This design was run with modified .lib files in place of the original ASAP7 PDK's. Gate delays, capacitances and power were changed (see the excerpt below), so these are not the results of the original ASAP7. The PDK's .lef, .gds and wire RC files are unchanged.

<file path="config.mk">
export PLATFORM = asap7
export DESIGN_NAME = mem_scan_ctrl
export DESIGN_NICKNAME = d
export VERILOG_FILES = /design/src/rtl/mem_scan_ctrl.sv
export SDC_FILE = /design/constraint.sdc
export NUM_CORES = 1
export LEC_CHECK = 0
export BUFFER_PORTS_ARGS = -buffer_cell BUFx4_ASAP7_75t_R
export CORE_ASPECT_RATIO = 1.5
export CORE_MARGIN = 1
export CORE_UTILIZATION = 50
export CORNER = TC
export DETAILED_ROUTE_END_ITERATION = 12
export PLACE_DENSITY = 0.74
export SLEW_MARGIN = 25
export SYNTH_ARGS = -nofsm -noshare
export SYNTH_HDL_FRONTEND = slang
export SYNTH_SLANG_ARGS = --single-unit
export TC_NLDM_LIB_FILES = /design/modified/asap7sc7p5t_AO_RVT_TT_nldm_211120.lib /design/modified/asap7sc7p5t_INVBUF_RVT_TT_nldm_220122.lib /design/modified/asap7sc7p5t_OA_RVT_TT_nldm_211120.lib /design/modified/asap7sc7p5t_SIMPLE_RVT_TT_nldm_211120.lib /design/modified/asap7sc7p5t_SEQ_RVT_TT_nldm_220123.lib
</file>
<file path="constraint.sdc">
# times in ps, capacitances in fF
create_clock -name clk_i -period 1090 [get_ports clk_i]
set_input_delay 109 -clock clk_i [delete_from_list [all_inputs] [get_ports clk_i]]
set_output_delay 109 -clock clk_i [all_outputs]
set_load 2 [all_outputs]
</file>
<file path="src/rtl/mem_scan_ctrl.sv">
// Strided memory scan sequencer: issues synchronous reads over a configured
// address range and streams the returned words out through a 2-entry skid FIFO.
module mem_scan_ctrl #(
    parameter int DATA_W = 32,
    parameter int ADDR_W = 10,
    parameter int LEN_W  = 16
) (
    input  logic              clk_i,
    input  logic              rst_i,
    input  logic              start_i,
    input  logic              abort_i,
    input  logic [ADDR_W-1:0] cfg_addr_i,
    input  logic [LEN_W-1:0]  cfg_len_i,
    input  logic [ADDR_W-1:0] cfg_stride_i,
    output logic              busy_o,
    output logic              done_o,
    output logic [ADDR_W-1:0] mem_addr_o,
    output logic              mem_en_o,
    input  logic [DATA_W-1:0] mem_data_i,
    output logic              out_valid_o,
    output logic [DATA_W-1:0] out_data_o,
    output logic              out_last_o,
    input  logic              out_ready_i
);

    localparam logic [ADDR_W-1:0] INC = ADDR_W'(DATA_W / 8);

    typedef enum logic [1:0] {
        IDLE,
        RUN,
        DRAIN
    } state_e;

    state_e state_q, state_d;

    logic [ADDR_W-1:0] addr_q, addr_d;
    logic [ADDR_W-1:0] strideBytes_q, strideBytes_d;
    logic [LEN_W-1:0]  remaining_q, remaining_d;
    logic              inflight_q, inflight_d;
    logic              inflightLast_q, inflightLast_d;
    logic              done_q, done_d;

    logic [DATA_W-1:0] head_q, head_d;
    logic [DATA_W-1:0] tail_q, tail_d;
    logic              headLast_q, headLast_d;
    logic              tailLast_q, tailLast_d;
    logic [1:0]        count_q, count_d;

    logic       startAccept;
    logic       handshake;
    logic       lastIssue;
    logic       finalHs;
    logic [1:0] pending;

    assign out_valid_o = (count_q != 2'd0);
    assign out_data_o  = head_q;
    assign out_last_o  = out_valid_o && headLast_q;
    assign mem_addr_o  = addr_q;
    assign done_o      = done_q;

    assign startAccept = (state_q == IDLE) && start_i && !abort_i;
    assign handshake   = out_valid_o && out_ready_i;
    assign finalHs     = handshake && out_last_o;
    assign pending     = count_q + {1'b0, inflight_q};
    assign lastIssue   = mem_en_o && (remaining_q == LEN_W'(1));

    always_ff @(posedge clk_i or posedge rst_i) begin
        if (rst_i) begin
            state_q <= IDLE;
        end else begin
            state_q <= state_d;
        end
    end

    always_comb begin
        state_d = state_q;
        case (state_q)
            IDLE:    if (startAccept && (cfg_len_i != '0)) state_d = RUN;
            RUN:     if (lastIssue) state_d = DRAIN;
            DRAIN:   if (finalHs) state_d = IDLE;
            default: state_d = IDLE;
        endcase
        if (abort_i) state_d = IDLE;
    end

    // A pop this cycle frees a slot, so issuing stays legal even at full occupancy.
    always_comb begin
        busy_o   = (state_q != IDLE);
        mem_en_o = (state_q == RUN) && ((pending < 2'd2) || handshake);
    end

    always_comb begin
        addr_d         = addr_q;
        strideBytes_d  = strideBytes_q;
        remaining_d    = remaining_q;
        inflight_d     = mem_en_o && !abort_i;
        inflightLast_d = lastIssue;
        done_d         = !abort_i &&
                         ((startAccept && (cfg_len_i == '0)) ||
                          ((state_q == DRAIN) && finalHs));
        if (startAccept) begin
            addr_d        = cfg_addr_i;
            strideBytes_d = cfg_stride_i * INC;
            remaining_d   = cfg_len_i;
        end else if (mem_en_o) begin
            addr_d      = addr_q + strideBytes_q;
            remaining_d = remaining_q - LEN_W'(1);
        end
    end

    // Head entry drives the stream directly; tail only fills while the head stalls.
    always_comb begin
        head_d     = head_q;
        tail_d     = tail_q;
        headLast_d = headLast_q;
        tailLast_d = tailLast_q;
        count_d    = count_q;
        if (abort_i) begin
            count_d = 2'd0;
        end else begin
            case (count_q)
                2'd0: begin
                    if (inflight_q) begin
                        head_d     = mem_data_i;
                        headLast_d = inflightLast_q;
                        count_d    = 2'd1;
                    end
                end
                2'd1: begin
                    if (inflight_q && handshake) begin
                        head_d     = mem_data_i;
                        headLast_d = inflightLast_q;
                    end else if (inflight_q) begin
                        tail_d     = mem_data_i;
                        tailLast_d = inflightLast_q;
                        count_d    = 2'd2;
                    end else if (handshake) begin
                        count_d = 2'd0;
                    end
                end
                default: begin
                    if (handshake) begin
                        head_d     = tail_q;
                        headLast_d = tailLast_q;
                        if (inflight_q) begin
                            tail_d     = mem_data_i;
                            tailLast_d = inflightLast_q;
                        end else begin
                            count_d = 2'd1;
                        end
                    end
                end
            endcase
        end
    end

    always_ff @(posedge clk_i or posedge rst_i) begin
        if (rst_i) begin
            addr_q         <= '0;
            strideBytes_q  <= '0;
            remaining_q    <= '0;
            inflight_q     <= 1'b0;
            inflightLast_q <= 1'b0;
            done_q         <= 1'b0;
            head_q         <= '0;
            tail_q         <= '0;
            headLast_q     <= 1'b0;
            tailLast_q     <= 1'b0;
            count_q        <= 2'd0;
        end else begin
            addr_q         <= addr_d;
            strideBytes_q  <= strideBytes_d;
            remaining_q    <= remaining_d;
            inflight_q     <= inflight_d;
            inflightLast_q <= inflightLast_d;
            done_q         <= done_d;
            head_q         <= head_d;
            tail_q         <= tail_d;
            headLast_q     <= headLast_d;
            tailLast_q     <= tailLast_d;
            count_q        <= count_d;
        end
    end

endmodule

</file>
<file path="asap7_excerpts/config.mk">
# Excerpt of asap7/config.mk
# The design's config.mk overrides what is set with ?=.
export DONT_USE_CELLS          = *x1p*_ASAP7* *xp*_ASAP7*
export DONT_USE_CELLS          += SDF* ICG*
export IO_PLACER_H             ?= M4
export IO_PLACER_V             ?= M5
export PLACE_DENSITY ?= 0.60
export MIN_ROUTING_LAYER       ?= M2
export MIN_CLK_ROUTING_LAYER   ?= M4
export MAX_ROUTING_LAYER       ?= M7
</file>
<file path="asap7_excerpts/tech.lef">
# Excerpt of asap7/lef/asap7_tech_1x_201209.lef
LAYER M1
  TYPE ROUTING ;
  DIRECTION VERTICAL ;
  PITCH 0.036 ;
  WIDTH 0.018 ;
END M1
LAYER M2
  TYPE ROUTING ;
  DIRECTION HORIZONTAL ;
  WIDTH 0.018 ;
  PITCH 0.045 0.036 ;
END M2
LAYER M3
  TYPE ROUTING ;
  DIRECTION VERTICAL ;
  PITCH 0.036 ;
  WIDTH 0.018 ;
END M3
LAYER M4
  TYPE ROUTING ;
  DIRECTION HORIZONTAL ;
  PITCH 0.048 ;
  WIDTH 0.024 ;
END M4
LAYER M5
  TYPE ROUTING ;
  DIRECTION VERTICAL ;
  PITCH 0.048 ;
  WIDTH 0.024 ;
END M5
LAYER M6
  TYPE ROUTING ;
  DIRECTION HORIZONTAL ;
  PITCH 0.064 ;
  WIDTH 0.032 ;
END M6
LAYER M7
  TYPE ROUTING ;
  DIRECTION VERTICAL ;
  PITCH 0.064 ;
  WIDTH 0.032 ;
  TYPE ROUTING ;
  DIRECTION VERTICAL ;
END M7
# Excerpt of asap7/lef/asap7sc7p5t_28_R_1x_220121a.lef
SITE asap7sc7p5t
  CLASS CORE ;
  SIZE 0.054 BY 0.270 ;
END asap7sc7p5t
</file>
<file path="asap7_excerpts/setRC.tcl">
# Excerpt of asap7/setRC.tcl
# kohm/um and fF/um, for estimates until the routed wires are extracted.
set_layer_rc -layer M2 -resistance 4.62311E-02 -capacitance 1.84542E-01
set_layer_rc -layer M3 -resistance 3.63251E-02 -capacitance 1.53955E-01
set_layer_rc -layer M4 -resistance 2.03083E-02 -capacitance 1.89434E-01
set_layer_rc -layer M5 -resistance 1.93005E-02 -capacitance 1.71593E-01
set_layer_rc -layer M6 -resistance 1.18619E-02 -capacitance 1.76146E-01
set_layer_rc -layer M7 -resistance 1.25311E-02 -capacitance 1.47030E-01
set_wire_rc -signal -resistance 3.23151E-02 -capacitance 1.73323E-01
set_wire_rc -clock -resistance 5.13971E-02 -capacitance 1.44549E-01
</file>
<file path="asap7_excerpts/modified/cells.lib">
/* modified .lib (not the original values) */
/* An excerpt, not the whole library; the values are the modified ones that the flow read. It holds,
   for a selection of cell families, the type with the most total area after synthesis (run 1). It
   also covers part of the worst setup path after synthesis (run 1). Some of that path's arcs have
   their delay table, with only the index points near the path's slews and loads. Where several
   tables fit an arc's edges, the slowest sets its delay; tables that set no delay on this path are
   left out. Further tables are examples, with their first few index points only. All files have the
   units and conditions of the first. Other cells, attributes and tables are omitted. */
/* /design/modified/asap7sc7p5t_AO_RVT_TT_nldm_211120.lib (modified) */
library (asap7sc7p5t_AO_RVT_TT_nldm_211120) {
  delay_model : table_lookup;
  capacitive_load_unit (1,ff);
  leakage_power_unit : "1pW";
  time_unit : "1ps";
  voltage_unit : "1V";
  input_threshold_pct_fall : 50;
  input_threshold_pct_rise : 50;
  nom_voltage : 0.7;
  output_threshold_pct_fall : 50;
  output_threshold_pct_rise : 50;
  slew_lower_threshold_pct_fall : 10;
  slew_lower_threshold_pct_rise : 10;
  slew_upper_threshold_pct_fall : 90;
  slew_upper_threshold_pct_rise : 90;
  lu_table_template (delay_template_7x7_x1) {
    variable_1 : input_net_transition;
    variable_2 : total_output_net_capacitance;
  }
  cell (AO21x1_ASAP7_75t_R) {
    area : 0.08748;
    leakage_power () {
      value : 94.6397;
    }
    pin (Y) {
      direction : output;
      function : "(A1 * A2) + (B)";
      timing () {
        related_pin : "A1";
        timing_sense : positive_unate;
        timing_type : combinational;
        cell_fall (delay_template_7x7_x1) {
          index_1 ("10, 20, 40");
          index_2 ("0.72, 1.44");
          values ( \
            "26.2489, 30.0206", \
            "30.2899, 34.0469", \
            "37.1003, 40.9853" \
          );
        }
      }
    }
    pin (A1) {
      direction : input;
      capacitance : 0.589387;
    }
    pin (A2) {
      direction : input;
      capacitance : 0.604221;
    }
    pin (B) {
      direction : input;
      capacitance : 0.604981;
    }
  }
}
/* /design/modified/asap7sc7p5t_INVBUF_RVT_TT_nldm_220122.lib (modified) */
library (asap7sc7p5t_INVBUF_RVT_TT_nldm_211120) {
  lu_table_template (delay_template_7x7_x1) {
    variable_1 : input_net_transition;
    variable_2 : total_output_net_capacitance;
  }
  cell (BUFx2_ASAP7_75t_R) {
    area : 0.0729;
    leakage_power () {
      value : 85.9484;
    }
    pin (Y) {
      direction : output;
      function : "A";
      timing () {
        related_pin : "A";
        timing_sense : positive_unate;
        timing_type : combinational;
        cell_rise (delay_template_7x7_x1) {
          index_1 ("5, 10");
          index_2 ("1.44, 2.88");
          values ( \
            "20.5669, 24.5936", \
            "22.7258, 26.668" \
          );
        }
      }
    }
    pin (A) {
      direction : input;
      capacitance : 0.475508;
    }
  }
  cell (INVx1_ASAP7_75t_R) {
    area : 0.04374;
    leakage_power () {
      value : 34.2764;
    }
    pin (Y) {
      direction : output;
      function : "!A";
      timing () {
        related_pin : "A";
        timing_sense : negative_unate;
        timing_type : combinational;
        cell_rise (delay_template_7x7_x1) {
          index_1 ("5, 10, 20");
          index_2 ("0.72, 1.44, 2.88");
          values ( \
            "8.63394, 12.3016, 19.4694", \
            "10.8742, 14.5199, 21.6411", \
            "14.4915, 19.0857, 26.4558" \
          );
        }
      }
    }
    pin (A) {
      direction : input;
      capacitance : 0.799707;
    }
  }
}
/* /design/modified/asap7sc7p5t_OA_RVT_TT_nldm_211120.lib (modified) */
library (asap7sc7p5t_OA_RVT_TT_nldm_211120) {
  lu_table_template (delay_template_7x7_x1) {
    variable_1 : input_net_transition;
    variable_2 : total_output_net_capacitance;
  }
  power_lut_template (power_template_7x7_x1) {
    variable_1 : input_transition_time;
    variable_2 : total_output_net_capacitance;
  }
  cell (OA21x2_ASAP7_75t_R) {
    area : 0.10206;
    leakage_power () {
      value : 215.165;
    }
    pin (Y) {
      direction : output;
      function : "(A1 * B) + (A2 * B)";
      internal_power () {
        related_pin : "B";
        when : "(!A1 * A2)";
        rise_power (power_template_7x7_x1) {
          index_1 ("5, 10, 20");
          index_2 ("1.44, 2.88");
          values ( \
            "0.132157, 0.138543", \
            "0.129339, 0.135533", \
            "0.126155, 0.129023" \
          );
        }
      }
    }
    pin (A1) {
      direction : input;
      capacitance : 0.715542;
    }
    pin (A2) {
      direction : input;
      capacitance : 0.754509;
    }
    pin (B) {
      direction : input;
      capacitance : 0.738724;
    }
  }
  cell (OA221x2_ASAP7_75t_R) {
    area : 0.23328;
    pin (Y) {
      direction : output;
      function : "(A1 * B1 * C) + (A1 * B2 * C) + (A2 * B1 * C) + (A2 * B2 * C)";
      timing () {
        related_pin : "B2";
        timing_sense : positive_unate;
        timing_type : combinational;
        when : "(A1 * !A2 * !B1 * C)";
        cell_fall (delay_template_7x7_x1) {
          index_1 ("20, 40");
          index_2 ("1.44, 2.88");
          values ( \
            "69.7784, 77.3596", \
            "82.631, 90.1769" \
          );
        }
      }
    }
    pin (A1) {
      direction : input;
      capacitance : 1.11721;
    }
    pin (A2) {
      direction : input;
      capacitance : 1.19726;
    }
    pin (B1) {
      direction : input;
      capacitance : 1.0934;
    }
    pin (B2) {
      direction : input;
      capacitance : 1.1772;
    }
    pin (C) {
      direction : input;
      capacitance : 1.15858;
    }
  }
}
/* /design/modified/asap7sc7p5t_SIMPLE_RVT_TT_nldm_211120.lib (modified) */
library (asap7sc7p5t_SIMPLE_RVT_TT_nldm_211120) {
  lu_table_template (delay_template_7x7_x1) {
    variable_1 : input_net_transition;
    variable_2 : total_output_net_capacitance;
  }
  power_lut_template (power_template_7x7_x1) {
    variable_1 : input_transition_time;
    variable_2 : total_output_net_capacitance;
  }
  cell (AND2x2_ASAP7_75t_R) {
    area : 0.08748;
    leakage_power () {
      value : 113.837;
    }
    pin (Y) {
      direction : output;
      function : "(A * B)";
      timing () {
        related_pin : "A";
        timing_sense : positive_unate;
        timing_type : combinational;
        cell_rise (delay_template_7x7_x1) {
          index_1 ("5, 10, 20");
          index_2 ("1.44, 2.88, 5.76");
          values ( \
            "30.8059, 36.4865, 46.356", \
            "32.7262, 38.3896, 48.2971", \
            "36.386, 42.0397, 51.9219" \
          );
        }
      }
    }
    pin (A) {
      direction : input;
      capacitance : 0.536492;
    }
    pin (B) {
      direction : input;
      capacitance : 0.584217;
    }
  }
  cell (FAx1_ASAP7_75t_R) {
    area : 0.20412;
    pin (CON) {
      direction : output;
      function : "(!A * !B) + (!A * !CI) + (!B * !CI)";
      timing () {
        related_pin : "CI";
        timing_sense : negative_unate;
        timing_type : combinational;
        when : "(A * !B)";
        cell_fall (delay_template_7x7_x1) {
          index_1 ("20, 40, 80");
          index_2 ("1.44, 2.88, 5.76");
          values ( \
            "35.4946, 48.4859, 73.8092", \
            "45.4087, 58.3906, 84.0195", \
            "59.2851, 76.582, 104.93" \
          );
        }
      }
    }
    pin (SN) {
      direction : output;
      function : "(A * B * !CI) + (A * !B * CI) + (!A * B * CI) + (!A * !B * !CI)";
    }
    pin (A) {
      direction : input;
      capacitance : 1.51638;
    }
    pin (B) {
      direction : input;
      capacitance : 1.65727;
    }
    pin (CI) {
      direction : input;
      capacitance : 1.2404;
    }
  }
  cell (MAJx2_ASAP7_75t_R) {
    area : 0.13122;
    leakage_power () {
      value : 147.481;
    }
    pin (Y) {
      direction : output;
      function : "(A * B) + (A * C) + (B * C)";
    }
    pin (A) {
      direction : input;
      capacitance : 0.496023;
    }
    pin (B) {
      direction : input;
      capacitance : 0.935999;
    }
    pin (C) {
      direction : input;
      capacitance : 0.795978;
    }
  }
  cell (NAND2x1_ASAP7_75t_R) {
    area : 0.08748;
    leakage_power () {
      value : 64.7772;
    }
    pin (Y) {
      direction : output;
      function : "(!A) + (!B)";
      timing () {
        related_pin : "A";
        timing_sense : negative_unate;
        timing_type : combinational;
        cell_rise (delay_template_7x7_x1) {
          index_1 ("5, 10");
          index_2 ("0.72, 1.44, 2.88");
          values ( \
            "11.7261, 15.0757, 21.6088", \
            "13.6645, 17.124, 23.6353" \
          );
        }
      }
    }
    pin (A) {
      direction : input;
      capacitance : 0.960478;
    }
    pin (B) {
      direction : input;
      capacitance : 0.960621;
    }
  }
  cell (NOR2x1_ASAP7_75t_R) {
    area : 0.08748;
    leakage_power () {
      value : 54.9821;
    }
    pin (Y) {
      direction : output;
      function : "(!A * !B)";
      timing () {
        related_pin : "B";
        timing_sense : negative_unate;
        timing_type : combinational;
        cell_rise (delay_template_7x7_x1) {
          index_1 ("20, 40, 80");
          index_2 ("0.72, 1.44, 2.88");
          values ( \
            "20.8724, 26.9028, 36.7591", \
            "26.6485, 34.7036, 47.363", \
            "33.8305, 44.8086, 61.7114" \
          );
        }
      }
      internal_power () {
        related_pin : "B";
        rise_power (power_template_7x7_x1) {
          index_1 ("5, 10");
          index_2 ("0.72, 1.44");
          values ( \
            "0.19843, 0.202319", \
            "0.192139, 0.198123" \
          );
        }
      }
    }
    pin (A) {
      direction : input;
      capacitance : 1.21165;
    }
    pin (B) {
      direction : input;
      capacitance : 1.23079;
    }
  }
  cell (OR3x1_ASAP7_75t_R) {
    area : 0.08748;
    leakage_power () {
      value : 105.702;
    }
    pin (Y) {
      direction : output;
      function : "(A) + (B) + (C)";
      timing () {
        related_pin : "B";
        timing_sense : positive_unate;
        timing_type : combinational;
        cell_fall (delay_template_7x7_x1) {
          index_1 ("20, 40");
          index_2 ("0.72, 1.44, 2.88");
          values ( \
            "49.5458, 55.2851, 64.7802", \
            "56.7142, 62.5235, 72.0965" \
          );
        }
      }
    }
    pin (A) {
      direction : input;
      capacitance : 0.597424;
    }
    pin (B) {
      direction : input;
      capacitance : 0.558593;
    }
    pin (C) {
      direction : input;
      capacitance : 0.558881;
    }
  }
  cell (TIEHIx1_ASAP7_75t_R) {
    area : 0.04374;
    leakage_power () {
      value : 0.850528;
    }
    pin (H) {
      direction : output;
      function : "1";
    }
  }
  cell (XNOR2x2_ASAP7_75t_R) {
    area : 0.16038;
    leakage_power () {
      value : 172.672;
    }
    pin (Y) {
      direction : output;
      function : "(A * B) + (!A * !B)";
      timing () {
        related_pin : "B";
        timing_sense : negative_unate;
        timing_type : combinational;
        when : "!A";
        cell_rise (delay_template_7x7_x1) {
          index_1 ("10, 20");
          index_2 ("1.44, 2.88");
          values ( \
            "34.7928, 38.6308", \
            "38.285, 42.1521" \
          );
        }
      }
    }
    pin (A) {
      direction : input;
      capacitance : 1.02129;
    }
    pin (B) {
      direction : input;
      capacitance : 0.987365;
    }
  }
}
/* /design/modified/asap7sc7p5t_SEQ_RVT_TT_nldm_220123.lib (modified) */
library (asap7sc7p5t_SEQ_RVT_TT_nldm_220123) {
  lu_table_template (delay_template_7x7) {
    variable_1 : input_net_transition;
    variable_2 : total_output_net_capacitance;
  }
  power_lut_template (passive_power_template_7x1) {
    variable_1 : input_transition_time;
  }
  cell (DFFASRHQNx1_ASAP7_75t_R) {
    area : 0.37908;
    leakage_power () {
      value : 363.579;
    }
    pin (QN) {
      direction : output;
      function : "IQN";
      timing () {
        related_pin : "CLK";
        timing_sense : non_unate;
        timing_type : rising_edge;
        cell_fall (delay_template_7x7) {
          index_1 ("5, 10");
          index_2 ("2.88, 5.76");
          values ( \
            "90.0696, 108.065", \
            "92.3868, 110.382" \
          );
        }
      }
    }
    pin (CLK) {
      direction : input;
      capacitance : 0.601769;
      internal_power () {
        when : "(!D * !RESETN * !SETN * !QN)";
        rise_power (passive_power_template_7x1) {
          index_1 ("5, 10");
          values ( \
            "0.18958, 0.187517" \
          );
        }
      }
    }
    pin (D) {
      direction : input;
      capacitance : 0.730183;
    }
    pin (RESETN) {
      direction : input;
      capacitance : 0.961727;
    }
    pin (SETN) {
      direction : input;
      capacitance : 1.40329;
    }
    ff (IQN,IQNN) {
      clear : "!SETN";
      clocked_on : "CLK";
      next_state : "!D";
      preset : "!RESETN";
    }
  }
}
</file>
# results with the modified .lib
Word level (Yosys, flattened, before mapping)
Cells that the tools add are included.
{"block": "totals", "wordCells": 95, "output_inout_bits": 47, "input_bits": 73, "regBits": 107}
{"block": "op_classes", "n_reduce_logical": 30, "muxes": 33, "addsub": 3, "n_bitwise": 2, "n_eq_ne": 14, "order_cmp": 1}
{"operator": "two-way mux 32 bit", "count": 6}
{"operator": "one-hot mux 32 bit (2 select lines)", "count": 2}
{"operator": "two-way mux 16 bit", "count": 2}
{"operator": "two-way mux 2 bit", "count": 11}
{"operator": "two-way mux 10 bit", "count": 2}
{"operator": "== test 16 x 1 -> 1 bit, second input constant", "count": 1}
{"operator": "zero test 16 bit", "count": 1}
{"operator": "nonzero test 16 bit", "count": 1}
{"operator": "subtractor 16 x 1 -> 16 bit, second input constant", "count": 1}
{"operator": "logical AND 1 bit", "count": 13}
{"operator": "!= test 3 bit, second input constant", "count": 4}
{"operator": "adder 10 bit", "count": 1}
{"operator": "AND reduction 4 bit", "count": 2}
{"operator": "nonzero test 2 bit", "count": 4}
{"operator": "two-way mux 1 bit", "count": 6}
{"operator": "!= test 2 bit, second input constant", "count": 3}
{"operator": "one-hot mux 2 bit (3 select lines)", "count": 1}
{"operator": "AND reduction 5 bit", "count": 1}
{"operator": "== test 2 x 1 -> 1 bit, second input constant", "count": 2}
{"operator": "zero test 2 bit", "count": 2}
{"operator": "!= test 4 x 2 -> 1 bit, second input constant", "count": 1}
{"operator": "!= test 4 bit, second input constant", "count": 1}
{"operator": "one-hot mux 1 bit (2 select lines)", "count": 2}
{"operator": "one-hot mux 2 bit (2 select lines)", "count": 1}
{"operator": "10 further kinds", "count": 12}

Longest topological paths before layout
Gate-level depths: netlist (run 1).
{"block": "logic_depth", "depth_word": 8, "depth_mapped": 10, "depth_no_buf": 8}

Worst setup path after synthesis (run 1)
Ideal clock, no wire load.
{"block": "synth_path", "kind": "register -> register", "from": "register strideBytes_q[2]", "to": "register addr_q[8] (netlist: mem_addr_o[8])", "setup_slack_ps": 593.8, "stages_incl_launch_ff": 9, "period_less_slack_ps": 496.2, "setup_ps": 31.5, "n_path_buf": 0, "arrival_ps": 464.7, "required_ps": 1058.5, "cell_sequence": "DFFASRHQNx1 NOR2x1 FAx1 MAJx2 OA221x2 OR3x1 AO21x1 XNOR2x2 AO21x1"}
{"block": "synth_between", "elab_chain_len": 3}
{"item": "from (decl)", "line_no": "37", "text": "logic [ADDR_W-1:0] strideBytes_q, strideBytes_d;"}
{"item": "from (signal assigned)", "line_no": "172", "text": "strideBytes_q <= strideBytes_d;"}
{"item": "adder 10 bit", "line_no": "106", "text": "addr_d = addr_q + strideBytes_q;"}
{"item": "two-way mux 10 bit", "line_no": "105", "text": "end else if (mem_en_o) begin"}
{"item": "two-way mux 10 bit", "line_no": "101", "text": "if (startAccept) begin"}
{"item": "to (signal assigned)", "line_no": "171", "text": "addr_q <= addr_d;"}
{"item": "to (decl)", "line_no": "36", "text": "logic [ADDR_W-1:0] addr_q, addr_d;"}
No other way between the ends. The select of a mux whose other input is x is not followed.
A chain may end at the register's enable or synchronous reset.

Worst setup path after layout (run 1)
{"block": "layout_path", "from": "register count_q[1]", "to": "output mem_en_o"}
{"block": "layout_between", "elab_chain_len": 4, "elab_cells_between_ends": 6, "cone_classes": "1 x add/sub; 1 x order compare; 4 x reduce/logical"}
{"item": "from (decl)", "line_no": "47", "text": "logic [1:0] count_q, count_d;"}
{"item": "from (signal assigned)", "line_no": "181", "text": "count_q <= count_d;"}
{"item": "adder 2 x 1 -> 2 bit or nonzero test 2 bit (tied branches)", "line_no": "64, 55"}
{"item": "< comparator 2 bit or logical AND 1 bit (tied branches)", "line_no": "89, 62"}
{"item": "logical OR 1 bit (*)", "line_no": "89", "text": "mem_en_o = (state_q == RUN) && ((pending < 2'd2) || handshake);"}
{"item": "logical AND 1 bit (*)", "line_no": "89"}
{"item": "to (decl)", "line_no": "18", "text": "output logic mem_en_o,"}
Every way passes the cells marked *; elsewhere a longest branch is shown, timed or not.

Use of the excerpt's cells after synthesis (run 1)
{"cell": "DFFASRHQNx1", "count": 107, "total_area_um2": 40.562}
{"cell": "NOR2x1", "count": 71, "total_area_um2": 6.211}
{"cell": "OA21x2", "count": 50, "total_area_um2": 5.103}
{"cell": "AO21x1", "count": 51, "total_area_um2": 4.461}
{"cell": "NAND2x1", "count": 49, "total_area_um2": 4.287}
{"cell": "INVx1", "count": 67, "total_area_um2": 2.931}
{"cell": "BUFx2", "count": 28, "total_area_um2": 2.041}
{"cell": "AND2x2", "count": 20, "total_area_um2": 1.750}
{"cell": "OR3x1", "count": 14, "total_area_um2": 1.225}
{"cell": "MAJx2", "count": 4, "total_area_um2": 0.525}
{"cell": "XNOR2x2", "count": 3, "total_area_um2": 0.481}
{"cell": "OA221x2", "count": 1, "total_area_um2": 0.233}
{"cell": "FAx1", "count": 1, "total_area_um2": 0.204}
{"cell": "TIEHIx1", "count": 1, "total_area_um2": 0.044}
{"cell": "types not in the excerpt (30)", "count": 139, "total_area_um2": 16.709}
{"cell": "total", "count": 606, "total_area_um2": 86.766}

Worst setup path after synthesis (run 1), arc by arc
Ideal clock, no wire load.
{"block": "synth_launch", "kind": "register -> register", "launch_clock_arrival_ps": 0.0}
{"cell": "DFFASRHQNx1", "arc": "CLK -> QN", "edges": "rise -> fall", "input_transition_ps": 0.0, "fanout": 5, "load_cap_fF": 4.04, "arc_delay_ps": 95.0, "out_arrival_ps": 95.0}
{"cell": "NOR2x1", "arc": "B -> Y", "edges": "fall -> rise", "input_transition_ps": 61.0, "fanout": 1, "load_cap_fF": 1.24, "arc_delay_ps": 37.3, "out_arrival_ps": 132.4}
{"cell": "FAx1", "arc": "CI -> CON", "edges": "rise -> fall", "input_transition_ps": 46.5, "fanout": 2, "load_cap_fF": 1.67, "arc_delay_ps": 49.9, "out_arrival_ps": 182.2}
{"cell": "MAJx2", "arc": "C -> Y", "edges": "fall -> fall", "input_transition_ps": 61.5, "fanout": 2, "load_cap_fF": 2.39, "arc_delay_ps": 66.4, "out_arrival_ps": 248.7}
{"cell": "OA221x2", "arc": "B2 -> Y", "edges": "fall -> fall", "input_transition_ps": 25.6, "fanout": 2, "load_cap_fF": 1.97, "arc_delay_ps": 76.2, "out_arrival_ps": 324.9}
{"cell": "OR3x1", "arc": "B -> Y", "edges": "fall -> fall", "input_transition_ps": 30.0, "fanout": 1, "load_cap_fF": 0.58, "arc_delay_ps": 52.0, "out_arrival_ps": 376.9}
{"cell": "AO21x1", "arc": "A1 -> Y", "edges": "fall -> fall", "input_transition_ps": 18.7, "fanout": 1, "load_cap_fF": 0.88, "arc_delay_ps": 30.6, "out_arrival_ps": 407.5}
{"cell": "XNOR2x2", "arc": "B -> Y", "edges": "fall -> rise", "input_transition_ps": 14.2, "fanout": 1, "load_cap_fF": 0.60, "arc_delay_ps": 34.0, "out_arrival_ps": 441.5}
{"cell": "AO21x1", "arc": "A2 -> Y", "edges": "rise -> rise", "input_transition_ps": 11.3, "fanout": 1, "load_cap_fF": 0.73, "arc_delay_ps": 23.2, "out_arrival_ps": 464.7}
{"block": "synth_capture", "arrival_ps": 464.7, "required_ps": 1058.5, "setup_slack_ps": 593.8}

# results with the modified .lib
==> reports/summary.md, run 1 <==
The tools report the synthesized netlist cell count as 606. TritonCTS built the clock tree. The maximum clock skew at final layout came out at 7.56 ps.

The number of buffer and inverter instances along the worst setup path was 2; the global-route congestion overflow total was 0. The run gives 42.1 ps as the worst hold-check slack. The transition time of the tightest slew-check pin came out at 226 ps. The ratio of total power to cell area works out to 3670 nW/um^2.

The tools report the endpoint of the most critical register-to-register path as remaining_q[1]. The overall fraction of global-route tracks in use was 8.96%. The path with the worst hold slack has its endpoint at state_q[1].

The maximum single-stage delay on the critical path works out to 149 ps. The first global-routing pass estimated 2740 microns of wire. Counting cells, the worst reg-to-reg path comes to 7.

Leaving out fill and tap cells, the most frequent cells in the layout are BUFx4_ASAP7_75t_R (126), DFFASRHQNx1_ASAP7_75t_R (107), TIEHIx1_ASAP7_75t_R (107). The area of the die is 231 sq um. Across the run, the number of max-cap violations was 0. The sequential-to-total area share from yosys stat is 46.7%, and the core box area is 170 sq um. The reg-to-reg setup timing slack is 424 ps. In this run the cell area of the synthesized design comes to 86.8 sq um. The share of synthesized flip-flops with an asynchronous set or reset works out to 100%. The floorplan step set the die height to 18.1 microns.

Entering global routing, the biggest net connects 67 pins. The clock period minus final worst setup slack works out to 746 ps. The total routed wire length on the M2 layer was 561 microns; the number of fill cells was 941. The via count of the first global-routing pass is 5984, and the number of hold buffers added after cts is 0. In the routed design, unresolved DRC markers number 0. In this run the post-CTS setup repair buffer count came out at 0. Detailed-routed wire length on M4: 132 microns.

Routed wire length: 1670 microns. The final cycle utilization of the critical path is 68.5%. In this run the worst path has a maximum fanout of 21. Averaged over all synthesized cells, the footprint is 0.143 sq um.

The synthesized design contains 107 register bits. The x dimension of the die is 12.8 microns. For the maximum clock insertion buffer count, the log shows 2. The flow ran to the end, and the final reports show no timing, DRC or antenna violations. The run gives 59 as the number of rows in the core area. The number of H-tree levels was 3. Detailed routing placed a total of 903 microns of wire on M3. 120 I/O pins were placed. The tools report the worst voltage drop across the vdd grid as 1710 uV. By area the synthesized netlist is led by DFFASRHQNx1_ASAP7_75t_R (47%), NOR2x1_ASAP7_75t_R (7.2%), OA21x2_ASAP7_75t_R (5.9%).

In the synthesized netlist the dominant register cell turns out to be DFFASRHQNx1_ASAP7_75t_R. For this block, the via count after detailed routing is 5941. Based on the critical path, the design can be clocked at up to 1340 MHz.

Once detailed placement completed, the half-perimeter wirelength came to 1220 microns. The number of warnings issued by yosys was 1; the initial cell density of the core was 50.9%. Input and output buffers added on the ports amount to 117. The startpoint identified for the worst hold timing path is abort_i. The tools report the source-to-sink clock delay at the later pin of the worst-skew pair as 86 ps. The biggest area contributor in the post-synthesis netlist is DFFASRHQNx1_ASAP7_75t_R. The first-pass iteration count of the detailed router is 2, and the mean routed wirelength per cell is 1.80 microns. After the first detailed-routing iteration, the DRC count stood at 123. The setup slack after placement came out at 435 ps. CTS sink count: 107. Leaving out fill and tap cells, the most frequent cell in the layout is BUFx4_ASAP7_75t_R. The run gives 29.5% as the remaining max-slew budget at the tightest pin. The type of destination of the critical path was a primary output. The path class of the tightest hold or removal check is in -> reg. Setup repair after global routing left no endpoint under its margin.

Walking the worst path, the cells encountered are NOR3x1, NOR3x1, OR2x2, INVx3, BUFx4. The tools report the number of buffers added by the clock tree synthesis step as 9. After clock tree synthesis, the clock-pin slew on the worst setup and hold paths is 46 ps. Setup violations remaining at the end of the flow were counted as 0.

The top-area cell type share of the netlist area works out to 46.7%. The fraction of final layout cells sized beyond drive strength 1 works out to 31.7%. The number of vias per cell after detailed routing was 6.40. The tools report the clock root buffer as BUFx4_ASAP7_75t_R. The layout net count was 879.

After layout, the worst setup slack is 344 ps. In this run the remaining antenna-violating nets after routing total 0. STA puts the critical path data arrival time at 637 ps.

The cell type of the slowest stage on the worst timing path was DFFASRHQNx1_ASAP7_75t_R. Classification of the worst setup path: reg -> out. The cell repeated most along the worst path was NOR3x1_ASAP7_75t_R. The final max-slew violation count came out at 0.

The number of instances on the worst hold path came out at 2. From synthesis to final layout, the design area changed by 22.1%. The repair_antennas step left the layout with diodes totalling 0.

The run gives 66.2 nW as the total leakage power. Grouping stages by cell kind, the critical path spends the most delay in simple AND/OR/NAND/NOR gates. Number of endpoints with negative hold slack in the final report: 0. Launching element type of the critical path: a register. Once the clock tree was built, the resizer swapped 0 gates to a different size. The startpoint of the most critical register-to-register path is count_q[1]. The run gives 44 as the number of unique standard cell types used by synthesis. The critical path required time is 981 ps. The setup TNS after final layout was 0 ps; the global placement routability congestion was 0.529.
through the flow:
step                power, mW  std cells  util, %  cell area, sq um
floorplan               0.265        712        -              91.4
global placement        0.315        910     60.9               104
detailed placement      0.317        912     61.1               104
CTS                     0.391        928     62.2               106
global route            0.404        928     62.2               106
finish                  0.389        928     62.2               106
worst max-delay path by stage:
| stage | start | to | slack, ps | cells past startpoint |
|---|---|---|---|---|
| after CTS | count_q[1] | mem_en_o | 344 | 5 |
| after global placement | count_q[1] | tail_q[27] | 397 | 6 |
| after floorplan | rst_i | count_q[0] | 518 | 1 |
| after detailed placement | count_q[1] | remaining_q[1] | 435 | 7 |
| final | count_q[1] | mem_en_o | 344 | 5 |
| after global routing | count_q[1] | mem_en_o | 321 | 5 |
worst reg2reg max path: cells and delay by family, from the launching register on:
| family | cells | stage delay (ps) |
|---|---|---|
| buffers and inverters | 1 | 82 |
| AO/OA/AOI/OAI | 2 | 90 |
| AND/OR/NAND/NOR | 4 | 325 |
| flip-flops | 1 | 149 |
logic make-up (layout without fill, tap and decap cells):
logic type               Yosys count  in the layout  synth area share [%]
buffers and inverters            110            208                  7.63
flip-flops                       107            107                  46.7
adder cells (fa/ha/maj)            5              5                 0.840
other                              1            107                0.0504
AO/OA/AOI/OAI                    179            179                  22.7
AND/OR/NAND/NOR                  197            197                  20.7
XOR/XNOR                           7              7                  1.31
routing by layer:
layer	share of wire (%)	global-route usage, %	up-vias
M3	54	20.1	297
M1	-	-	2294
M2	34	17.9	3280
M4	7.9	2.61	70
M5	4.2	3.06	0
M7	0	0	-
M6	0	0	0
report_power, final:
part / total (mW) / internal, mW / switching (mW) / leakage (nW)
clock network: 0.0742 / 0.0223 / 0.0519 / 1.29
registers: 0.133 / 0.106 / 0.0264 / 24.9
logic: 0.182 / 0.0950 / 0.0865 / 40.0
total: 0.389 / 0.224 / 0.165 / 66.2
state kept, by name (all words and copies together), names as in the netlist:
name and cells:
count_q 2, remaining_q 16, tailLast_q 1, headLast_q 1, mem_addr_o 10, inflightLast_q 1, inflight_q 1, strideBytes_q 8
out_data_o 32, state_q 2, done_o 1, tail_q 32
synthesized netlist by cell type, drive strengths merged, types with 6 or more instances:
master	n
DFFASRHQN	107
NOR2	71
INV	68
AO21	51
NAND2	50
OA21	50
BUF	42
AOI21	38
AND2	21
OR3	15
OR2	12
AND3	10
OA211	10
OAI21	7
AND4	6
final cells by class:
type | count | area (sq um) | area share, %
inverters | 68 | 3.08 | 2.90
multi-input cells | 388 | 39.5 | 37.3
flip-flops and latches | 107 | 40.6 | 38.3
well taps | 118 | 3.44 | 3.25
tie cells | 107 | 4.68 | 4.42
clock inverters | 7 | 0.933 | 0.881
repair buffers | 124 | 12.8 | 12.0
clock buffers | 9 | 0.919 | 0.867
(Power assumes the default switching activity.)
==> inputs of run 2 (changes only) <==
clock period = 735 ps   (was 1090 ps; I/O delays follow)
# results with the modified .lib
==> reports/summary.md, run 2 (synthesis gave the netlist of run 1 again) <==
The run finished with clean final reports. The logs give 928 microns (was 903 microns) for the M3 wire length and 543 ps (was 637 ps) for the critical path data arrival time. The combinational fraction of design power was 47.2% (was 46.7%); the total inserted antenna cells was 0 (unchanged). The clock transition time at the flip-flop clock pins of the worst setup and hold paths was 43 ps (was 46 ps). Maximum operating frequency: 1620 MHz.

The number of routed nets with antenna violations was 0 (unchanged); the number of endpoints with negative hold slack in the final report was 0 (unchanged). Setup repair after global routing left no endpoint under its margin. The tools report the via count of the first global-routing pass as 6051 (was 5984). Endpoint of the most critical register-to-register path: remaining_q[1] (unchanged). For the I/O pin count, the log shows 120 (unchanged). Critical path required time: 662 ps (was 981 ps). Maximum clock skew at final layout: 7.84 ps (was 7.56 ps). The number of H-tree levels was 3 (unchanged).

The path depth of the worst reg2reg path is 7 (unchanged), and the x dimension of the die is 12.8 microns (unchanged). For the first-pass iteration count of the detailed router, the log shows 3 (was 2). The design internal power is 0.333 mW (was 0.224 mW).

Commonest non-fill, non-tap cells in the layout: BUFx4_ASAP7_75t_R (127), DFFASRHQNx1_ASAP7_75t_R (107), TIEHIx1_ASAP7_75t_R (107) (was BUFx4_ASAP7_75t_R (126), DFFASRHQNx1_ASAP7_75t_R (107), TIEHIx1_ASAP7_75t_R (107)). The tools report the launch point of the worst hold path as abort_i (unchanged). The classification of the worst-slack hold path is in -> reg (unchanged).

The number of vias per cell after detailed routing works out to 6.51 (was 6.40). Launching element type of the critical path: a register (unchanged). The logs give 0.539 (was 0.529) for the global placement routability congestion and 0 (unchanged) for the final count of negative-setup-slack endpoints.

The logs give 9.12% (was 8.96%) for the overall fraction of global-route tracks in use and 59 (unchanged) for the number of rows in the core area. The logs give 2 (unchanged) for the maximum clock insertion buffer count and 0 (unchanged) for the count of unresolved DRC violations after routing. Type of destination of the critical path: a primary output (unchanged). The most common cell after layout, fill and taps aside is BUFx4_ASAP7_75t_R (unchanged).

The clock group share of total power is 18.6% (was 19.1%). The startpoint of the most critical register-to-register path was count_q[1] (unchanged). The number of buffers added by the clock tree synthesis step was 9 (unchanged); the fraction of final layout cells sized beyond drive strength 1 was 32.1% (was 31.7%). The total of max-cap violations was 0 (unchanged); the number of stages on the worst setup path was 5 (unchanged). The final max-slew violation count came out at 0 (unchanged). The category of cells accounting for the largest share of critical-path delay is flip-flops (was simple AND/OR/NAND/NOR gates). The detailed-placement wirelength estimate is 1240 microns (was 1220 microns), and the detailed router's first-iteration violation count is 130 (was 123). The worst voltage drop across the vdd grid came out at 2330 uV (was 1710 uV). Number of instances on the worst hold path: 2 (unchanged). Routed wire length: 1710 microns (was 1670 microns).

The transition time of the tightest slew-check pin is 226 ps (about the same). Total leakage power: 66.7 nW (was 66.2 nW). The run gives 884 (was 879) as the layout net count. The clock root buffer is BUFx4_ASAP7_75t_R (unchanged). The run gives 107 (unchanged) as the CTS sink count. The logs give 139 microns (was 132 microns) for the detailed-routed wire length on M4 and 7.35 ps (was 42.1 ps) for the worst hold-check slack. The tools report the initial cell density of the core as 50.9% (unchanged). The classification of the worst setup path is reg -> out (unchanged).

Largest net degree at the start of global routing: 67 (unchanged). The core box area came out at 170 sq um (unchanged). Dividing the final minimum period by the clock period gives 83.9%. The net switching power figure is 0.243 mW (was 0.165 mW), and the global-route congestion overflow total is 0 (unchanged). The source-to-sink clock delay at the later pin of the worst-skew pair is 86 ps (about the same), and the clock period minus final worst setup slack is 617 ps. Cell type of the slowest stage on the worst timing path: DFFASRHQNx1_ASAP7_75t_R (unchanged). The wire length of the first global-routing pass is 2820 microns (was 2740 microns), and the vias after detailed routing is 6067 (was 5941). TritonCTS built the clock tree.

The area growth from synthesis to final layout is 22.9% (was 22.1%), and the sequential group share of total power is 34.2% (about the same). The floorplan die height works out to 18.1 microns (unchanged). The number of buffer and inverter instances along the worst setup path works out to 2 (unchanged). The maximum single-stage delay on the critical path works out to 147 ps (was 149 ps). The logs give 579 microns (was 561 microns) for the total routed wire length on the M2 layer and 141 ps (was 424 ps) for the reg-to-reg setup timing slack. The area of the die is 231 sq um (unchanged), and the mean routed wirelength per cell is 1.83 microns (was 1.80 microns). The worst-case hold path end point was state_q[1] (unchanged). Ratio of total power to cell area: 5410 nW/um^2 (was 3670 nW/um^2). The fraction of power spent switching nets was 42.2% (was 42.4%). The run gives 29.3% (was 29.5%) as the remaining max-slew budget at the tightest pin.

The number of I/O port buffers works out to 117 (unchanged). The tools report the setup TNS after final layout as 0 ps (unchanged). The maximum fanout along the worst path is 21 (unchanged), and the number of setup buffers added after CTS is 0 (unchanged).

Worst-path cell chain: OA21x2, NOR3x1, OR2x2, INVx3, BUFx4 (was NOR3x1, NOR3x1, OR2x2, INVx3, BUFx4).
[run 2: area by class of cell]
cell class,instances,area [sq um]
Tap cell,118,3.44
Sequential cell,107,40.6
Fill cell,920,63.7
Inverter,68,3.08
Tie cell,107,4.68
Multi-Input combinational cell,388,39.5
Clock inverter,6,0.831
Timing Repair Buffer,129,13.6
Clock buffer,9,0.919
[run 2: per-layer routing]
layer  part of all wire [%]  vias to the layer above  track usage, %
M5                      3.4                        0            2.48
M2                       34                     3378            19.0
M7                        0                        -               0
M3                       54                      319            20.2
M1                        -                     2303               -
M6                        0                        0               0
M4                      8.1                       67            2.73
[run 2: metrics by stage]
| step | power (mW) | std cells | cell area, sq um | utilization (%) | setup slack (ps) |
|---|---|---|---|---|---|
| after floorplan | 0.394 | 712 | 91.4 | - | 199 |
| after global placement | 0.467 | 914 | 104 | 61.1 | 154 |
| after detailed placement | 0.472 | 914 | 104 | 61.2 | 147 |
| after CTS | 0.578 | 929 | 106 | 62.2 | 115 |
| after global routing | 0.598 | 932 | 107 | 62.6 | 88.3 |
| final | 0.576 | 932 | 107 | 62.6 | 118 |
[run 2: worst max-delay path by stage]
stage	start	end	slack (ps)
floorplan	rst_i	count_q[0]	199
global placement	count_q[1]	remaining_q[1]	154
detailed placement	count_q[1]	remaining_q[1]	147
CTS	count_q[1]	mem_en_o	115
global route	count_q[1]	mem_en_o	88
finish	count_q[1]	mem_en_o	118
[run 2: worst register-to-register path: stages, from the launching register on]
cell,delay [ps]
DFFASRHQNx1_ASAP7_75t_R,147
NOR3x1_ASAP7_75t_R,90
NOR3x1_ASAP7_75t_R,54
OR2x2_ASAP7_75t_R,66
BUFx3_ASAP7_75t_R,52
AND2x2_ASAP7_75t_R,66
OAI21x1_ASAP7_75t_R,26
OA211x2_ASAP7_75t_R,94
[run 2: power by group through the flow]
stage	Clock, mW	Combinational (mW)	Sequential (mW)
2_1_floorplan	0	0.202	0.192
3_3_place_gp	0	0.267	0.200
3_5_place_dp	0	0.270	0.201
4_1_cts	0.109	0.272	0.197
5_1_grt	0.114	0.284	0.200
6_report	0.107	0.272	0.197
[run 2: repair_timing]
| action | in CTS | in global routing |
|---|---|---|
| hold buffers | 0 | 1 |
| hold endpoints to repair | 0 | 13 |
| gates resized for setup | 0 | 0 |
==> inputs of run 3 (changes only) <==
ABC_AREA = 1   (was not set)
PLACE_DENSITY = 0.76   (was 0.74)
clock period = 565 ps   (was 735 ps; I/O delays follow)
# results with the modified .lib
==> reports/summary.md, run 3 <==
The run finished with clean final reports. Setup repair after global routing left no endpoint under its margin. The floorplan die height was 18.7 microns (was 18.1 microns); the I/O pin count was 120 (unchanged). The vias after detailed routing is 6299 (was 6067). The combined area of the multi-input logic cells is 44.3 sq um (was 39.5 sq um), and the combinational fraction of design power is 56.1% (was 47.2%). The maximum clock skew at final layout came out at 6.51 ps (was 7.84 ps). The number of H-tree levels was 3 (unchanged). For the CTS sink count, the log shows 107 (unchanged). For the final max-slew violation count, the log shows 0 (unchanged). The tools report the startpoint of the most critical register-to-register path as count_q[1] (unchanged). The tools report the worst hold-check slack as 7.24 ps (was 7.35 ps). The run gives 145 (was 130) as the detailed router's first-iteration violation count.

Classification of the worst setup path: reg -> out (unchanged). The number of I/O port buffers was 117 (unchanged); the total leakage power was 69.8 nW (was 66.7 nW). The post-cts sizing count was 0 (unchanged). For this run, the top clock speed supported by timing is 1910 MHz. The source-to-sink clock delay at the later pin of the worst-skew pair came out at 84 ps (was 86 ps). The tools report the number of routed nets with antenna violations as 0 (unchanged).

The number of fill cells was 1007 (was 920). The number of endpoints with negative hold slack in the final report was 0 (unchanged). Design internal power: 0.680 mW (was 0.333 mW). The fraction of power spent switching nets works out to 44.5% (was 42.2%).

The via count of the first global-routing pass is 6300 (was 6051). The number of instances on the worst hold path came out at 3 (was 2). The sequential-to-total area share from yosys stat is 43.7% (was 46.7%). The total inserted antenna cells was 0 (unchanged); the number of stages on the worst setup path was 6 (was 5).

TritonCTS built the clock tree. The final count of negative-setup-slack endpoints is 0 (unchanged), and the clock period minus final worst setup slack is 523 ps. By instance count, the cell type seen most on the critical path is BUFx3_ASAP7_75t_R. X dimension of the die: 13.1 microns (was 12.8 microns).

For the net switching power figure, the log shows 0.545 mW (was 0.243 mW). The number of setup buffers added after CTS is 0 (unchanged), and the overall fraction of global-route tracks in use is 8.61% (was 9.12%). The run gives 13.0% (was 18.6%) as the clock group share of total power.

Clock root buffer: BUFx4_ASAP7_75t_R (unchanged). Largest area contributor in the netlist: DFFASRHQNx1_ASAP7_75t_R (unchanged). The ratio of total power to cell area is 10600 nW/um^2 (was 5410 nW/um^2). The area of the die was 245 sq um (was 231 sq um). The setup TNS after final layout was 0 ps (unchanged); the initial cell density of the core was 50.9% (about the same). Launching element type of the critical path: a register (unchanged). The number of unique standard cell types used by synthesis is 31 (was 44). The tools report the core box area as 182 sq um (was 170 sq um). The tools report the wire length of the first global-routing pass as 2830 microns (was 2820 microns). The area growth from synthesis to final layout is 25.1% (was 22.9%), and the fraction of final layout cells sized beyond drive strength 1 is 25.5% (was 32.1%). The instance area after placement is 111 sq um (was 104 sq um). The cell type of the slowest stage on the worst timing path is DFFASRHQNx1_ASAP7_75t_R (unchanged).

The number of rows in the core area was 61 (was 59). The mean routed wirelength per cell is 1.56 microns (was 1.83 microns). The launch point of the worst hold path was abort_i (unchanged).

The maximum fanout along the worst path was 22 (was 21). The mean cell area of the mapped netlist came out at 0.132 sq um (was 0.143 sq um). Worst-path cell chain: BUFx3, NAND2x1, NAND3x1, AOI21x1, BUFx3, BUFx4 (was OA21x2, NOR3x1, OR2x2, INVx3, BUFx4).

The register area is 40.6 sq um (unchanged). The tools report the total of max-cap violations as 0 (unchanged). The share of synthesized flip-flops with an asynchronous set or reset was 100% (unchanged).

The uppermost layer routed was M5 (unchanged). The detailed-routed wire length on M4 was 132 microns (was 139 microns); the number of vias per cell after detailed routing was 5.92 (was 6.51). The logs give 16 (was 0) for the number of hold buffers added after cts and 704 (was 606) for the synthesized netlist cell count. Commonest cells post-synth: NAND2x1_ASAP7_75t_R (124), INVx1_ASAP7_75t_R (117), DFFASRHQNx1_ASAP7_75t_R (107) (was DFFASRHQNx1_ASAP7_75t_R (107), NOR2x1_ASAP7_75t_R (71), INVx1_ASAP7_75t_R (67)).

Maximum clock insertion buffer count: 2 (unchanged). The tools report the endpoint of the most critical register-to-register path as tail_q[21] (was remaining_q[1]). The count of unresolved DRC violations after routing came out at 0 (unchanged). Cell types with the largest area share after synthesis: DFFASRHQNx1_ASAP7_75t_R (44%), NAND2x1_ASAP7_75t_R (12%), NOR2x1_ASAP7_75t_R (8.4%) (was DFFASRHQNx1_ASAP7_75t_R (47%), NOR2x1_ASAP7_75t_R (7.2%), OA21x2_ASAP7_75t_R (5.9%)). The clock transition time at the flip-flop clock pins of the worst setup and hold paths was 43 ps (about the same). The layout net count was 1011 (was 884); the mapped cell area was 92.7 sq um (was 86.8 sq um). Commonest non-fill, non-tap cells in the layout: BUFx4_ASAP7_75t_R (126), NAND2x1_ASAP7_75t_R (124), INVx1_ASAP7_75t_R (116) (was BUFx4_ASAP7_75t_R (127), DFFASRHQNx1_ASAP7_75t_R (107), TIEHIx1_ASAP7_75t_R (107)). The first-pass iteration count of the detailed router came out at 3 (unchanged). The reg-to-reg setup timing slack came out at 94 ps (was 141 ps). Remaining max-slew budget at the tightest pin: 47.8% (was 29.3%).

The worst-case hold path end point is done_o (was state_q[1]). The M3 wire length came out at 871 microns (was 928 microns). The logs give 595 microns (was 579 microns) for the total routed wire length on the M2 layer and 1210 microns (was 1240 microns) for the detailed-placement wirelength estimate. The transition time of the tightest slew-check pin is 167 ps (was 226 ps).

The number of warnings issued by yosys was 1 (unchanged); the sequential group share of total power was 30.9% (was 34.2%). The number of synthesized register bits came out at 107 (unchanged). The run gives 0.524 (was 0.539) as the global placement routability congestion. The path depth of the worst reg2reg path was 6 (was 7); the critical path data arrival time was 466 ps (was 543 ps). The run gives 9 (unchanged) as the number of buffers added by the clock tree synthesis step. The run gives 508 ps (was 662 ps) as the critical path required time. The classification of the worst-slack hold path was in -> reg (unchanged). Maximum single-stage delay on the critical path: 113 ps (was 147 ps). The worst path setup slack after routing was 42.1 ps (was 118 ps). The most common cell after layout, fill and taps aside is BUFx4_ASAP7_75t_R (unchanged).

The top-area cell type share of the netlist area works out to 43.7% (was 46.7%). The routed wire length is 1660 microns (was 1710 microns), and the final cycle utilization of the critical path is 92.5%. The type of destination of the critical path is a primary output (unchanged). The prevailing post-synth register cell was DFFASRHQNx1_ASAP7_75t_R (unchanged).

The largest net degree at the start of global routing is 67 (unchanged), and the setup slack after placement is 106 ps (was 147 ps). Category of cells accounting for the largest share of critical-path delay: buffers and inverters (was flip-flops). The post-route cell area is 116 sq um (was 107 sq um), and the number of buffer and inverter instances along the worst setup path is 3 (was 2).

The tools report the global-route congestion overflow total as 0 (unchanged). The most frequently used cell type in the post-synthesis netlist is NAND2x1_ASAP7_75t_R (was DFFASRHQNx1_ASAP7_75t_R). The worst voltage drop across the vdd grid is 6080 uV (was 2330 uV).
[run 3: cell types whose count changed after synthesis, moves of 11 or more]
cell / before / now
NAND2x1_ASAP7_75t_R: 49 / 124
INVx1_ASAP7_75t_R: 67 / 117
NOR2x1_ASAP7_75t_R: 71 / 89
OA21x2_ASAP7_75t_R: 50 / 36
AO21x1_ASAP7_75t_R: 51 / 64
NAND3x1_ASAP7_75t_R: 1 / 12
XOR2x2_ASAP7_75t_R: 3 / 14
[run 3: per-layer routing]
metal  global-route usage [%]  up-vias
M7                          0        -
M6                          0        0
M4                       2.59       60
M1                          -     2541
M5                       2.62        0
M3                       18.9      273
M2                       17.8     3425
[run 3: kinds of logic after synthesis]
kind of cell             share of synthesized area, %
adder cells (fa/ha/maj)                         0.220
buffers and inverters                            8.47
other                                          0.0472
flip-flops                                       43.7
AO/OA/AOI/OAI                                    19.2
XOR/XNOR                                         2.59
AND/OR/NAND/NOR                                  25.7
[run 3: tightest hold or removal path: cells and delay by family]
kind	cells	cell delay, ps
buffers and inverters	2	47
AO/OA/AOI/OAI	1	15
[run 3: layout make-up]
class                      instances  area share, %
multi-input combinational        442           38.2
clock buffer                      13           1.42
tap                              122           3.07
clock inverter                     3          0.214
sequential                       107           35.0
inverter                         119           4.55
tie                              107           4.03
timing repair buffer             151           13.6
[run 3: worst max path at each step]
stage	slack [ps]	from	to
finish	42	count_q[1]	mem_en_o
global route	17	count_q[1]	mem_en_o
CTS	35	count_q[1]	mem_en_o
detailed placement	106	count_q[1]	remaining_q[0]
global placement	110	count_q[1]	tail_q[22]
floorplan	46	rst_i	count_q[0]
[run 3: power by group through the flow]
stage               clock network [mW]  registers (mW)  logic, mW
floorplan                            0           0.368      0.547
global placement                     0           0.384      0.679
detailed placement                   0           0.385      0.685
CTS                              0.162           0.380      0.689
global route                     0.167           0.387      0.723
finish                           0.159           0.379      0.686
[run 3: metrics by stage]
step	total power [mW]	util, %	std cells
finish	1.22	63.6	1064
global route	1.28	63.6	1064
CTS	1.23	62.8	1057
detailed placement	1.07	61.2	1025
global placement	1.06	61.2	1025
floorplan	0.914	-	810
